### src/rtl/led_pkg.sv
// Shared definitions for the LED pattern subsystem: bank width, sequencer
// state encoding and default timing constants.
package led_pkg;

    localparam int unsigned LED_W               = 8;
    localparam int unsigned DEBOUNCE_CYCLES_DEF = 1000;
    localparam int unsigned BLANK_CYCLES_DEF    = 16;
    localparam int unsigned DWELL_CYCLES_DEF    = 24000;

    typedef enum logic [0:0] {
        StBlank = 1'b0,
        StRun   = 1'b1
    } seq_state_e;

endpackage

### src/rtl/key_debounce.sv
// Push-button conditioner: 2-FF synchronizer, stable-level debounce and a
// single-cycle press pulse on each accepted high-to-low transition.
module key_debounce
    import led_pkg::*;
#(
    parameter int unsigned DEBOUNCE_CYCLES = DEBOUNCE_CYCLES_DEF
) (
    input  logic clk,
    input  logic rst_n,
    input  logic key_n_i,
    output logic press_o
);

    localparam int unsigned      CW       = $clog2(DEBOUNCE_CYCLES + 1);
    localparam logic [CW-1:0]    CNT_LAST = CW'(DEBOUNCE_CYCLES - 1);

    logic          sync1_q, sync2_q;
    logic          level_q, level_d;  // debounced level, 1 = released
    logic [CW-1:0] cnt_q, cnt_d;
    logic          press_q, press_d;

    // Count consecutive samples that disagree with the accepted level.
    always_comb begin
        level_d = level_q;
        cnt_d   = cnt_q;
        press_d = 1'b0;
        if (sync2_q == level_q) begin
            cnt_d = '0;
        end else if (cnt_q == CNT_LAST) begin
            level_d = sync2_q;
            cnt_d   = '0;
            press_d = ~sync2_q;
        end else begin
            cnt_d = cnt_q + CW'(1);
        end
    end

    always_ff @(posedge clk or negedge rst_n) begin
        if (!rst_n) begin
            sync1_q <= 1'b1;
            sync2_q <= 1'b1;
            level_q <= 1'b1;
            cnt_q   <= '0;
            press_q <= 1'b0;
        end else begin
            sync1_q <= key_n_i;
            sync2_q <= sync1_q;
            level_q <= level_d;
            cnt_q   <= cnt_d;
            press_q <= press_d;
        end
    end

    assign press_o = press_q;

endmodule

### src/rtl/led_mode_sequencer.sv
// Grants the shared LED bank to one mode driver at a time, with a dark gap
// between modes. Auto-cycling on a dwell timer is built with LED_SEQ_AUTO_CYCLE_EN.
module led_mode_sequencer
    import led_pkg::*;
#(
    parameter int unsigned  NUM_MODES       = 4,
    parameter int unsigned  BLANK_CYCLES    = BLANK_CYCLES_DEF,
    parameter int unsigned  DWELL_CYCLES    = DWELL_CYCLES_DEF,
    parameter int unsigned  DEBOUNCE_CYCLES = DEBOUNCE_CYCLES_DEF,
    localparam int unsigned MW              = $clog2(NUM_MODES)
) (
    input  logic                       clk,
    input  logic                       rst_n,
    input  logic                       key_n,
    input  logic                       pause,
    input  logic [NUM_MODES*LED_W-1:0] mode_led,
    output logic [NUM_MODES-1:0]       mode_rst_n,
    output logic [LED_W-1:0]           led_out,
    output logic [MW-1:0]              cur_mode,
    output logic                       busy
);

    localparam int unsigned   BW         = $clog2(BLANK_CYCLES + 1);
    localparam logic [BW-1:0] BLANK_LAST = BW'(BLANK_CYCLES - 1);
    localparam logic [MW-1:0] MODE_LAST  = MW'(NUM_MODES - 1);

    seq_state_e             state_q, state_d;
    logic [BW-1:0]          blank_cnt_q, blank_cnt_d;
    logic [MW-1:0]          cur_mode_q, cur_mode_d;
    logic [LED_W-1:0]       led_out_q, led_out_d;
    logic [NUM_MODES-1:0]   mode_rst_n_q, mode_rst_n_d;
    logic [LED_W-1:0]       mode_slice [NUM_MODES];
    logic                   press;
    logic                   dwell_done;
    logic                   advance;

    key_debounce #(
        .DEBOUNCE_CYCLES(DEBOUNCE_CYCLES)
    ) u_key_debounce (
        .clk    (clk),
        .rst_n  (rst_n),
        .key_n_i(key_n),
        .press_o(press)
    );

    // Presses arriving during BLANK are dropped rather than queued.
    assign advance = (state_q == StRun) && (press || dwell_done);

`ifdef LED_SEQ_AUTO_CYCLE_EN
    localparam int unsigned   DW         = $clog2(DWELL_CYCLES + 1);
    localparam logic [DW-1:0] DWELL_LAST = DW'(DWELL_CYCLES - 1);

    logic [DW-1:0] dwell_cnt_q, dwell_cnt_d;

    assign dwell_done = (state_q == StRun) && !pause && (dwell_cnt_q == DWELL_LAST);

    always_comb begin
        dwell_cnt_d = dwell_cnt_q;
        if ((state_q != StRun) || advance) begin
            dwell_cnt_d = '0;
        end else if (!pause) begin
            dwell_cnt_d = dwell_cnt_q + DW'(1);
        end
    end

    always_ff @(posedge clk or negedge rst_n) begin
        if (!rst_n) begin
            dwell_cnt_q <= '0;
        end else begin
            dwell_cnt_q <= dwell_cnt_d;
        end
    end
`else
    logic unused_dwell_cfg;

    assign dwell_done       = 1'b0;
    assign unused_dwell_cfg = pause | (DWELL_CYCLES == 0);
`endif

    always_comb begin
        state_d     = state_q;
        blank_cnt_d = blank_cnt_q;
        cur_mode_d  = cur_mode_q;
        case (state_q)
            StBlank: begin
                if (blank_cnt_q == BLANK_LAST) begin
                    state_d     = StRun;
                    blank_cnt_d = '0;
                end else begin
                    blank_cnt_d = blank_cnt_q + BW'(1);
                end
            end
            StRun: begin
                if (advance) begin
                    state_d     = StBlank;
                    blank_cnt_d = '0;
                    cur_mode_d  = (cur_mode_q == MODE_LAST) ? '0 : cur_mode_q + MW'(1);
                end
            end
            default: state_d = StBlank;
        endcase
    end

    always_comb begin
        for (int unsigned k = 0; k < NUM_MODES; k++) begin
            mode_slice[k] = mode_led[k*LED_W +: LED_W];
        end
    end

    // Outputs follow the next state so the driver leaves reset in the first RUN
    // cycle; the bank stays dark until that driver has had one clock to start.
    always_comb begin
        led_out_d    = '0;
        mode_rst_n_d = '0;
        if (state_d == StRun) begin
            mode_rst_n_d = NUM_MODES'(1) << cur_mode_d;
            if (state_q == StRun) begin
                led_out_d = mode_slice[cur_mode_q];
            end
        end
    end

    always_ff @(posedge clk or negedge rst_n) begin
        if (!rst_n) begin
            state_q      <= StBlank;
            blank_cnt_q  <= '0;
            cur_mode_q   <= '0;
            led_out_q    <= '0;
            mode_rst_n_q <= '0;
        end else begin
            state_q      <= state_d;
            blank_cnt_q  <= blank_cnt_d;
            cur_mode_q   <= cur_mode_d;
            led_out_q    <= led_out_d;
            mode_rst_n_q <= mode_rst_n_d;
        end
    end

    assign led_out    = led_out_q;
    assign mode_rst_n = mode_rst_n_q;
    assign cur_mode   = cur_mode_q;
    assign busy       = (state_q == StBlank);

endmodule

### config.mk
export PLATFORM = ihp-sg13g2
export DESIGN_NAME = led_mode_sequencer
export DESIGN_NICKNAME = d
export VERILOG_FILES = /design/src/rtl/led_pkg.sv /design/src/rtl/key_debounce.sv /design/src/rtl/led_mode_sequencer.sv
export SDC_FILE = /design/constraint.sdc
export NUM_CORES = 1
export LEC_CHECK = 0
export BUFFER_PORTS_ARGS = -buffer_cell sg13g2_buf_2
export CAP_MARGIN = 40
export CORE_ASPECT_RATIO = 1.25
export CORE_MARGIN = 30
export CORE_UTILIZATION = 45
export CTS_BUF_LIST = sg13g2_buf_4
export CTS_CLUSTER_DIAMETER = 40
export DETAILED_ROUTE_END_ITERATION = 8
export MAX_ROUTING_LAYER = Metal4
export PLACE_DENSITY = 0.78
export SETUP_SLACK_MARGIN = 0.05
export SLEW_MARGIN = 20
export SYNTH_ARGS = -nofsm -noshare
export SYNTH_HDL_FRONTEND = slang
export SYNTH_SLANG_ARGS = --single-unit
### constraint.sdc
create_clock -name clk -period 1.2 [get_ports clk]
set_clock_uncertainty 0.15 [all_clocks]
set_input_delay 0.18 -clock clk [delete_from_list [all_inputs] [get_ports clk]]
set_output_delay 0.18 -clock clk [all_outputs]
set_load 0.1 [all_outputs]
==> results of run 1 <==
## worst max path at each step
stage	from	to	slack (ps)	depth (start not counted)
final	blank_cnt_q[0]$_DFFE_PN0P_	mode_rst_n[2]$_DFF_PN0_	90	4
after global placement	blank_cnt_q[0]$_DFFE_PN0P_	mode_rst_n[0]$_DFF_PN0_	150	4
after floorplan	cur_mode[0]$_DFF_PN0_	mode_rst_n[2]$_DFF_PN0_	50	5
after global routing	blank_cnt_q[0]$_DFFE_PN0P_	mode_rst_n[2]$_DFF_PN0_	30	4
after detailed placement	blank_cnt_q[0]$_DFFE_PN0P_	mode_rst_n[2]$_DFF_PN0_	80	4
after CTS	blank_cnt_q[0]$_DFFE_PN0P_	mode_rst_n[2]$_DFF_PN0_	70	4
## sequential cells by signal, summed over array words and instances (netlist names)
name / cells
state_q: 1
u_key_debounce.press_o: 1
led_out: 8
u_key_debounce.cnt_q: 10
mode_rst_n: 4
u_key_debounce.sync1_q: 1
u_key_debounce.level_q: 1
cur_mode: 2
u_key_debounce.sync2_q: 1
blank_cnt_q: 5
## critical path, cell delays in order, from the launching register on
cell and delay, ps:
dfrbpq_1 230, nand3_1 220, nor4_2 170, nor2_1 110, nor3_1 110
## power breakdown
part / internal [mW] / total [mW] / switching [mW]
Sequential: 1.54 / 1.54 / 0.00663
Combinational: 0.0628 / 0.151 / 0.0882
Clock: 0.292 / 0.561 / 0.269
## area by class of cell
type                       instances  share of cell area, %
sequential                        34                   46.3
multi-input combinational         87                   31.1
timing repair buffer              68                   16.6
clock buffer                       9                   3.61
inverter                           9                   1.40
clock inverter                     7                   1.05
## metrics by stage
stage                     setup WS, ps  std cells  instance area, um2  power [mW]  hold WS [ps]
after detailed placement          84.8        193                3370        1.70          35.0
after global placement             146        193                3370        1.70          34.7
after CTS                         71.8        210                3560        2.27          43.9
after global routing              25.7        214                3620        2.32          34.6
final                             87.2        214                3620        2.25          45.9
after floorplan                   52.9        135                2880        1.63          33.6
## timing repair
action | in CTS | in global routing
gates resized for setup | 0 | 7
endpoints found under the hold margin | 1 | 0
hold buffers | 1 | 0
endpoints found under the setup margin | 0 | 18
setup buffers | 0 | 4
## kinds of logic after synthesis
family / after synthesis / share of synthesized area (%)
flops: 34 / 57.9
mux: 9 / 11.3
simple gates: 55 / 17.0
compound gates: 11 / 3.85
buf+inv: 14 / 3.91
xor+xnor: 12 / 6.05
## cells in the final DEF, fill, tap and decap left out
master         instances
buf_2                 50
dfrbpq_1              28
buf_1                 16
inv_1                 15
nor2_1                12
buf_4                 10
nand2_1                9
and2_1                 9
o21ai_1                8
mux4_1                 8
xnor2_1                7
nand3_1                6
dfrbpq_2               6
xor2_1                 5
nor3_1                 4
nor2b_1                3
nand2b_1               3
nor4_2                 3
a221oi_1               2
nand4_1                2
and4_1                 1
and3_1                 1
or2_2                  1
inv_2                  1
nor2_2                 1
a21oi_1                1
mux2_2                 1
dlygate4sd3_1          1
## metal layers
metal	GRT usage [%]	wire, um	vias to the layer above
Metal1	-	-	657
Metal2	12.8	4040	585
Metal3	5.12	1970	39
Metal4	0.166	230	0
Metal5	-	0	-
==> impl_metrics.env, run 1 <==
export IMPL_row_count=23
export IMPL_nets=245
export IMPL_cts_buffer_depth=2
export IMPL_start_kind="flop"
export IMPL_die_y_um=149
export IMPL_reg2reg_slack_ps=90
export IMPL_diodes=0
export IMPL_die_area_um2=19700
export IMPL_crit_path_end_kind="flop"
export IMPL_syn_area_per_cell_um2=21.3
export IMPL_area_growth_pct=25.9
export IMPL_overflow=0
export IMPL_drive_above_1_share_pct=34.1
export IMPL_crit_required_ps=1140
export IMPL_io_pins=51
export IMPL_worst_endpoint_arrival_ps=1050
export IMPL_drc=0
export IMPL_slew_viol_final=0
export IMPL_viasPerCell=5.99
export IMPL_leakagePower_nw=181
export IMPL_cts_tree="done"
export IMPL_grt_pass1_vias=1278
export IMPL_port_buffer_count=49
export IMPL_rr_endpoint="mode_rst_n[2]$_DFF_PN0_"
export IMPL_gp_congestion=0.611
export IMPL_powerDensity_nw_per_um2=623
export IMPL_yosys_register_bits=34
export IMPL_tns_ps=0
export IMPL_wire_per_inst_um=29.2
export IMPL_timing_final_crit_share_pct=92.7
export IMPL_antenna_left=0
export IMPL_drv_fanout=0
export IMPL_htree_levels=3
export IMPL_r2r_cells=4
export IMPL_yosysWarnings=1
export IMPL_ys_flop_type="dfrbpq_1"
export IMPL_timing_max_cap_violations=0
export IMPL_min_period_ps=1110
export IMPL_seq_area_frac_synth_pct=57.9
export IMPL_cts_buffers_inserted=9
export IMPL_worst_pin_slew_ps=231
export IMPL_finalSetupViolations=0
export IMPL_dpl_hpwl_mm=5.09
export IMPL_rsz0062_at_grt="false"
export IMPL_max_freq_ghz=0.899
export IMPL_hold_path_class="input pin to async pin"
export IMPL_synth_top_area_share_pct=57.9
export IMPL_syn_instance_count=135
export IMPL_clk_pin_slew_ps=40
export IMPL_drtIter0Drc=108
export IMPL_grt_max_degree=9
export IMPL_num_tap_cells=0
export IMPL_totalWireLength_mm=6.24
export IMPL_synth_area_leader_cell="dfrbpq_1"
export IMPL_fin_util_pct=58.6
export IMPL_firstDrtPassIters=4
export IMPL_insertion_delay_ps=220
export IMPL_root_buffer="buf_4"
export IMPL_antenna_found_initial=0
export IMPL_routed_via_count=1281
export IMPL_synth_fp_nets=171
export IMPL_critical_path_class="flop to flop"
export IMPL_grt_use_total_pct=5.93
export IMPL_grt_pass1_wl_mm=8.80
export IMPL_cp_max_fo=5
export IMPL_multi_input_area_um2=1120
export IMPL_syn_area_um2=2880
export IMPL_dieWidth_um=132
export IMPL_floorplan_initialDensity_pct=46.6
export IMPL_hold_viol=0
export IMPL_fill_cells=326
export IMPL_synth_commonest_cells="dfrbpq_1, nor2_1, and2_1, inv_1, nand2_1"
export IMPL_outcome="completed"
export IMPL_max_vdd_ir_drop_uv=3850
export IMPL_core_um2=6180
export IMPL_cts_num_sinks=34
export IMPL_slew_headroom_pct=90.8
export IMPL_synth_cell_types=26
export IMPL_reg2reg_from="blank_cnt_q[0]$_DFFE_PN0P_"
export IMPL_regArea_um2=1680
export IMPL_yosysMostFrequentCell="dfrbpq_1"
export IMPL_synth_area_leaders="dfrbpq_1, mux4_1, xnor2_1"
Note: power is estimated with default switching activity, not from simulation.
==> inputs of run 2 (changes only) <==
CORE_UTILIZATION = 53   (was 45)
PLACE_DENSITY = 0.89   (was 0.78)
==> impl_metrics.env, run 2 (synthesis gave the netlist of run 1 again) <==
export IMPL_outcome="completed"
export IMPL_rr_endpoint="mode_rst_n[2]$_DFF_PN0_"
export IMPL_slew_headroom_pct=91.1
export IMPL_cts_buffer_depth=2
export IMPL_worst_endpoint_arrival_ps=1030
export IMPL_area_growth_pct=26.3
export IMPL_max_freq_ghz=0.902
export IMPL_drc=0
export IMPL_largest_reg_flops=10
export IMPL_num_tap_cells=0
export IMPL_power_switching_mw=0.368
export IMPL_root_buffer="buf_4"
export IMPL_timing_max_cap_violations=0
export IMPL_finalSetupViolations=0
export IMPL_wire_per_inst_um=29.9
export IMPL_cp_max_fo=5
export IMPL_pwr_share_clk_pct=25.0
export IMPL_die_y_um=142
export IMPL_dpl_hpwl_mm=5.19
export IMPL_switching_share_pct=16.3
export IMPL_timing_final_crit_share_pct=92.3
export IMPL_tns_ps=0
export IMPL_port_buffer_count=49
export IMPL_antenna_found_initial=0
export IMPL_powerDensity_nw_per_um2=621
export IMPL_leakagePower_nw=121
export IMPL_core_um2=5180
export IMPL_design_area_um2=3630
export IMPL_cts_tree="done"
export IMPL_hold_viol=0
export IMPL_max_vdd_ir_drop_uv=4950
export IMPL_drv_fanout=0
export IMPL_drive_above_1_share_pct=35.7
export IMPL_totalWireLength_mm=6.38
export IMPL_internal_power_mw=1.89
export IMPL_firstDrtPassIters=5
export IMPL_critical_path_class="flop to flop"
export IMPL_hold_path_class="input pin to async pin"
export IMPL_grt_use_total_pct=6.69
export IMPL_worst_pin_slew_ps=224
export IMPL_crit_required_ps=1130
export IMPL_rsz0062_at_grt="true"
export IMPL_dpl_instance_area_um2=3390
export IMPL_io_pins=51
export IMPL_htree_levels=3
export IMPL_overflow=0
export IMPL_start_kind="flop"
export IMPL_seq_power_share_pct=68.5
export IMPL_min_period_ps=1110
export IMPL_die_area_um2=17900
export IMPL_cp_startpoint="blank_cnt_q[0]$_DFFE_PN0P_"
export IMPL_crit_path_end_kind="flop"
export IMPL_grt_pass1_wl_mm=9.05
export IMPL_reg2reg_slack_ps=90
export IMPL_cts_num_sinks=34
export IMPL_drtIter0Drc=113
export IMPL_antenna_left=0
export IMPL_dieWidth_um=126
export IMPL_top_register="u_key_debounce.cnt_q"
export IMPL_routed_via_count=1283
export IMPL_floorplan_initialDensity_pct=55.5
export IMPL_grt_max_degree=9
export IMPL_endpoint="mode_rst_n[2]$_DFF_PN0_"
export IMPL_combinationalPowerShare_pct=6.5
export IMPL_nets=244
export IMPL_r2r_cells=4
export IMPL_final_common_cell="buf_2"
export IMPL_cts_buffers_inserted=9
export IMPL_diodes=0
export IMPL_slew_viol_final=0
export IMPL_insertion_delay_ps=210
export IMPL_reg2reg_from="blank_cnt_q[0]$_DFFE_PN0P_"
export IMPL_grt_pass1_vias=1249
export IMPL_final_cell_mix="buf_2, dfrbpq_1, inv_1"
export IMPL_gp_congestion=0.621
export IMPL_row_count=21
export IMPL_clk_pin_slew_ps=40
export IMPL_viasPerCell=6.02
-- run 2: cell types whose count changed in the layout (fill, tap and decap cells not counted) --
cell,previous run,this run
buf_1,16,12
buf_8,0,1
buf_2,50,52
-- run 2: worst min path at each step --
stage                                           from                          endpoint  slack (ps)  cells past startpoint
finish                                         rst_n        blank_cnt_q[0]$_DFFE_PN0P_          50                      1
global route                                   rst_n        blank_cnt_q[0]$_DFFE_PN0P_          60                      1
detailed placement  u_key_debounce.sync1_q$_DFF_PN1_  u_key_debounce.sync2_q$_DFF_PN1_          40                      0
global placement    u_key_debounce.sync1_q$_DFF_PN1_  u_key_debounce.sync2_q$_DFF_PN1_          30                      0
floorplan           u_key_debounce.sync1_q$_DFF_PN1_  u_key_debounce.sync2_q$_DFF_PN1_          30                      0
CTS                                            rst_n        blank_cnt_q[0]$_DFFE_PN0P_          50                      1
-- run 2: stage by stage --
step	hold WS, ps	util (%)	cells	setup WS, ps	total power, mW
global placement	34.0	65.3	192	137	1.70
detailed placement	44.3	65.4	193	4.31	1.71
global route	56.7	70.1	213	22.7	2.32
CTS	54.0	69.2	211	55.4	2.27
finish	52.5	70.1	213	91.9	2.26
floorplan	33.6	-	135	52.9	1.63
-- run 2: metal layers --
layer   wire length (um)  global-route usage [%]  up-vias  part of all wire, %
Metal1                 -                       -      651                    -
Metal2              4120                    14.8      596                   65
Metal3              2000                    5.44       36                   31
Metal4               263                   0.184        0                  4.1
Metal5                 0                       -        -                    0
-- run 2: area by class of cell --
cell class	instances	area (um2)
clock buffers	9	131
repair buffers	67	613
fillers	231	1550
clock inverters	7	38.1
inverters	9	50.8
flip-flops and latches	34	1680
multi-input cells	87	1120
-- run 2: power groups by stage --
stage | Combinational (mW) | Clock, mW | Sequential, mW
floorplan | 0.0272 | 0 | 1.61
global placement | 0.141 | 0 | 1.56
detailed placement | 0.146 | 0 | 1.56
CTS | 0.148 | 0.581 | 1.54
global route | 0.155 | 0.623 | 1.55
finish | 0.147 | 0.564 | 1.55
-- run 2: timing repair --
item	4_1_cts	5_1_grt
hold buffers	1	0
setup buffers	1	2
endpoints found under the hold margin	1	0
endpoints found under the setup margin	2	13
resized for setup	0	8
pin swaps	1	3
-- run 2: worst max-delay path, stage by stage (launching register included) --
cell and delay, ps:
dfrbpq_1 230, nand3_1 200, nor4_2 170, nor2_1 110
nor3_1 120
==> inputs of run 3 (changes only) <==
ABC_AREA = 1   (was unset)
==> impl_metrics.env, run 3 <==
export IMPL_crit_path_top_delay_cell="dfrbpq_1"
export IMPL_htree_levels=3
export IMPL_yosysMostFrequentCell="dfrbpq_1"
export IMPL_crit_path_end_kind="flop"
export IMPL_rsz0062_at_grt="false"
export IMPL_synth_area_leaders="dfrbpq_1, a21oi_1, nand2b_1"
export IMPL_grt_max_degree=9
export IMPL_insertion_delay_ps=210
export IMPL_synth_commonest_cells="dfrbpq_1, a21oi_1, inv_1, nand2_1, nor2_1"
export IMPL_die_area_um2=17900
export IMPL_yosys_register_bits=34
export IMPL_fin_util_pct=69.6
export IMPL_floorplan_initialDensity_pct=55.3
export IMPL_cts_buffers_inserted=9
export IMPL_ys_flop_type="dfrbpq_1"
export IMPL_nets=290
export IMPL_max_freq_ghz=0.922
export IMPL_cp_startpoint="u_key_debounce.cnt_q[0]$_DFF_PN0_"
export IMPL_tns_ps=0
export IMPL_synth_top_area_share_pct=58.2
export IMPL_antenna_found_initial=0
export IMPL_max_vdd_ir_drop_uv=7540
export IMPL_io_pins=51
export IMPL_core_um2=5180
export IMPL_slew_headroom_pct=91.2
export IMPL_multi_input_area_um2=1060
export IMPL_drc=0
export IMPL_viasPerCell=5.37
export IMPL_grt_pass1_wl_mm=8.60
export IMPL_hold_viol=0
export IMPL_clk_pin_slew_ps=40
export IMPL_reg2reg_from="u_key_debounce.cnt_q[0]$_DFF_PN0_"
export IMPL_drtIter0Drc=81
export IMPL_start_kind="flop"
export IMPL_worst_pin_slew_ps=220
export IMPL_regArea_um2=1670
export IMPL_muxShareOfSynthArea_pct=0
export IMPL_cts_buffer_depth=2
export IMPL_port_buffer_count=49
export IMPL_crit_chain="nand3_1, nor3_2, buf_2, nand2b_2, nand2_1, nor2b_1"
export IMPL_yosys_area_share_simple_pct=24.7
export IMPL_area_growth_pct=26.0
export IMPL_wl_metal3_mm=2.80
export IMPL_routed_via_count=1390
export IMPL_top_register="u_key_debounce.cnt_q"
export IMPL_largest_reg_flops=10
export IMPL_synth_cell_types=20
export IMPL_row_count=21
export IMPL_leakagePower_nw=119
export IMPL_gp_congestion=0.717
export IMPL_cts_tree="done"
export IMPL_overflow=0
export IMPL_slowest_delay_ps=210
export IMPL_syn_area_um2=2860
export IMPL_synth_fp_nets=215
export IMPL_finalSetupViolations=0
export IMPL_antenna_left=0
export IMPL_hold_path_class="input pin to async pin"
export IMPL_wl_metal4_um=133
export IMPL_drv_fanout=0
export IMPL_synth_compound_area_share_pct=10.5
export IMPL_num_tap_cells=0
export IMPL_dieWidth_um=126
export IMPL_slew_viol_final=0
export IMPL_die_y_um=142
export IMPL_timing_max_cap_violations=0
export IMPL_dpl_hpwl_mm=4.68
export IMPL_cp_max_fo=4
export IMPL_route_layer_metal2_wl_mm=3.01
export IMPL_synth_comb_area_leader="simple AND/OR/NAND/NOR gates"
export IMPL_synth_xor_area_share_pct=1.52
export IMPL_firstDrtPassIters=4
export IMPL_grt_pass1_vias=1365
export IMPL_seq_area_frac_synth_pct=58.2
export IMPL_synth_area_leader_cell="dfrbpq_1"
export IMPL_root_buffer="buf_4"
export IMPL_diodes=0
export IMPL_critical_path_class="flop to flop"
export IMPL_syn_instance_count=179
export IMPL_worst_endpoint_arrival_ps=1030
export IMPL_syn_area_per_cell_um2=16.0
export IMPL_fill_cells=250
export IMPL_final_common_cell="buf_2"
export IMPL_yosysWarnings=1
export IMPL_powerDensity_nw_per_um2=620
export IMPL_min_period_ps=1080
export IMPL_outcome="completed"
export IMPL_timing_final_crit_share_pct=90.4
export IMPL_wire_per_inst_um=22.9
export IMPL_totalWireLength_mm=5.94
export IMPL_cts_num_sinks=34
export IMPL_drive_above_1_share_pct=26.3
export IMPL_grt_use_total_pct=6.31
export IMPL_crit_required_ps=1140
export IMPL_final_cell_mix="buf_2, dfrbpq_1, inv_1"
## run 3: cell type report
type	count	area share, %
timing repair buffer	68	16.4
inverter	21	3.27
sequential	34	46.3
clock inverter	7	1.06
clock buffer	9	3.62
multi-input combinational	120	29.4
## run 3: stage by stage
stage / cell area (um2) / hold WS (ps) / setup slack (ps) / cells / power, mW
4_1_cts: 3570 / 28.7 / 58.4 / 255 / 2.25
5_1_grt: 3610 / 21.8 / 39.4 / 259 / 2.31
3_3_place_gp: 3380 / 38.0 / 106 / 238 / 1.70
3_5_place_dp: 3380 / 40.8 / 95.1 / 238 / 1.70
2_1_floorplan: 2880 / 33.6 / 67.0 / 179 / 1.63
6_report: 3610 / 37.8 / 116 / 259 / 2.24
## run 3: final timing paths
check	endpoint	slack (ps)	cells past startpoint
max in group asynchronous	led_out[7]$_DFF_PN0_	570	2
min in group clk	led_out[6]$_DFF_PN0_	40	3
hold / removal	u_key_debounce.sync2_q$_DFF_PN1_	40	1
setup reg to reg	u_key_debounce.cnt_q[8]$_DFF_PN0_	120	6
setup / recovery	u_key_debounce.cnt_q[8]$_DFF_PN0_	120	6
hold reg to reg	u_key_debounce.sync2_q$_DFF_PN1_	50	0
## run 3: where the power goes
part / total [mW] / internal, mW / switching [mW]
logic: 0.146 / 0.0578 / 0.0885
registers: 1.54 / 1.53 / 0.00574
clock network: 0.552 / 0.292 / 0.260
total: 2.24 / 1.88 / 0.354
## run 3: cell families (layout without fill, tap and decap cells)
| logic type | count (synthesis) | after routing |
|---|---|---|
| AND/OR/NAND/NOR | 84 | 84 |
| flip-flops | 34 | 34 |
| AO/OA/AOI/OAI | 33 | 33 |
| buffers and inverters | 25 | 105 |
| XOR/XNOR | 3 | 3 |
## run 3: layer usage
metal	up-vias	track usage (%)	part of all wire (%)
Metal3	31	7.93	47
Metal1	759	-	-
Metal5	-	-	0
Metal2	600	10.5	51
Metal4	0	0	2.2
## run 3: worst max-delay path, delay by kind of cell (launching register included)
| kind | cells | cell delay [ps] |
|---|---|---|
| AND/OR/NAND/NOR | 5 | 480 |
| buffers and inverters | 1 | 130 |
| flip-flops | 1 | 210 |
## run 3: timing repair
action,in CTS,in global routing
hold endpoints to repair,1,0
endpoints found under the setup margin,0,5
setup buffers,0,4
resized for setup,0,2
hold buffers,1,0
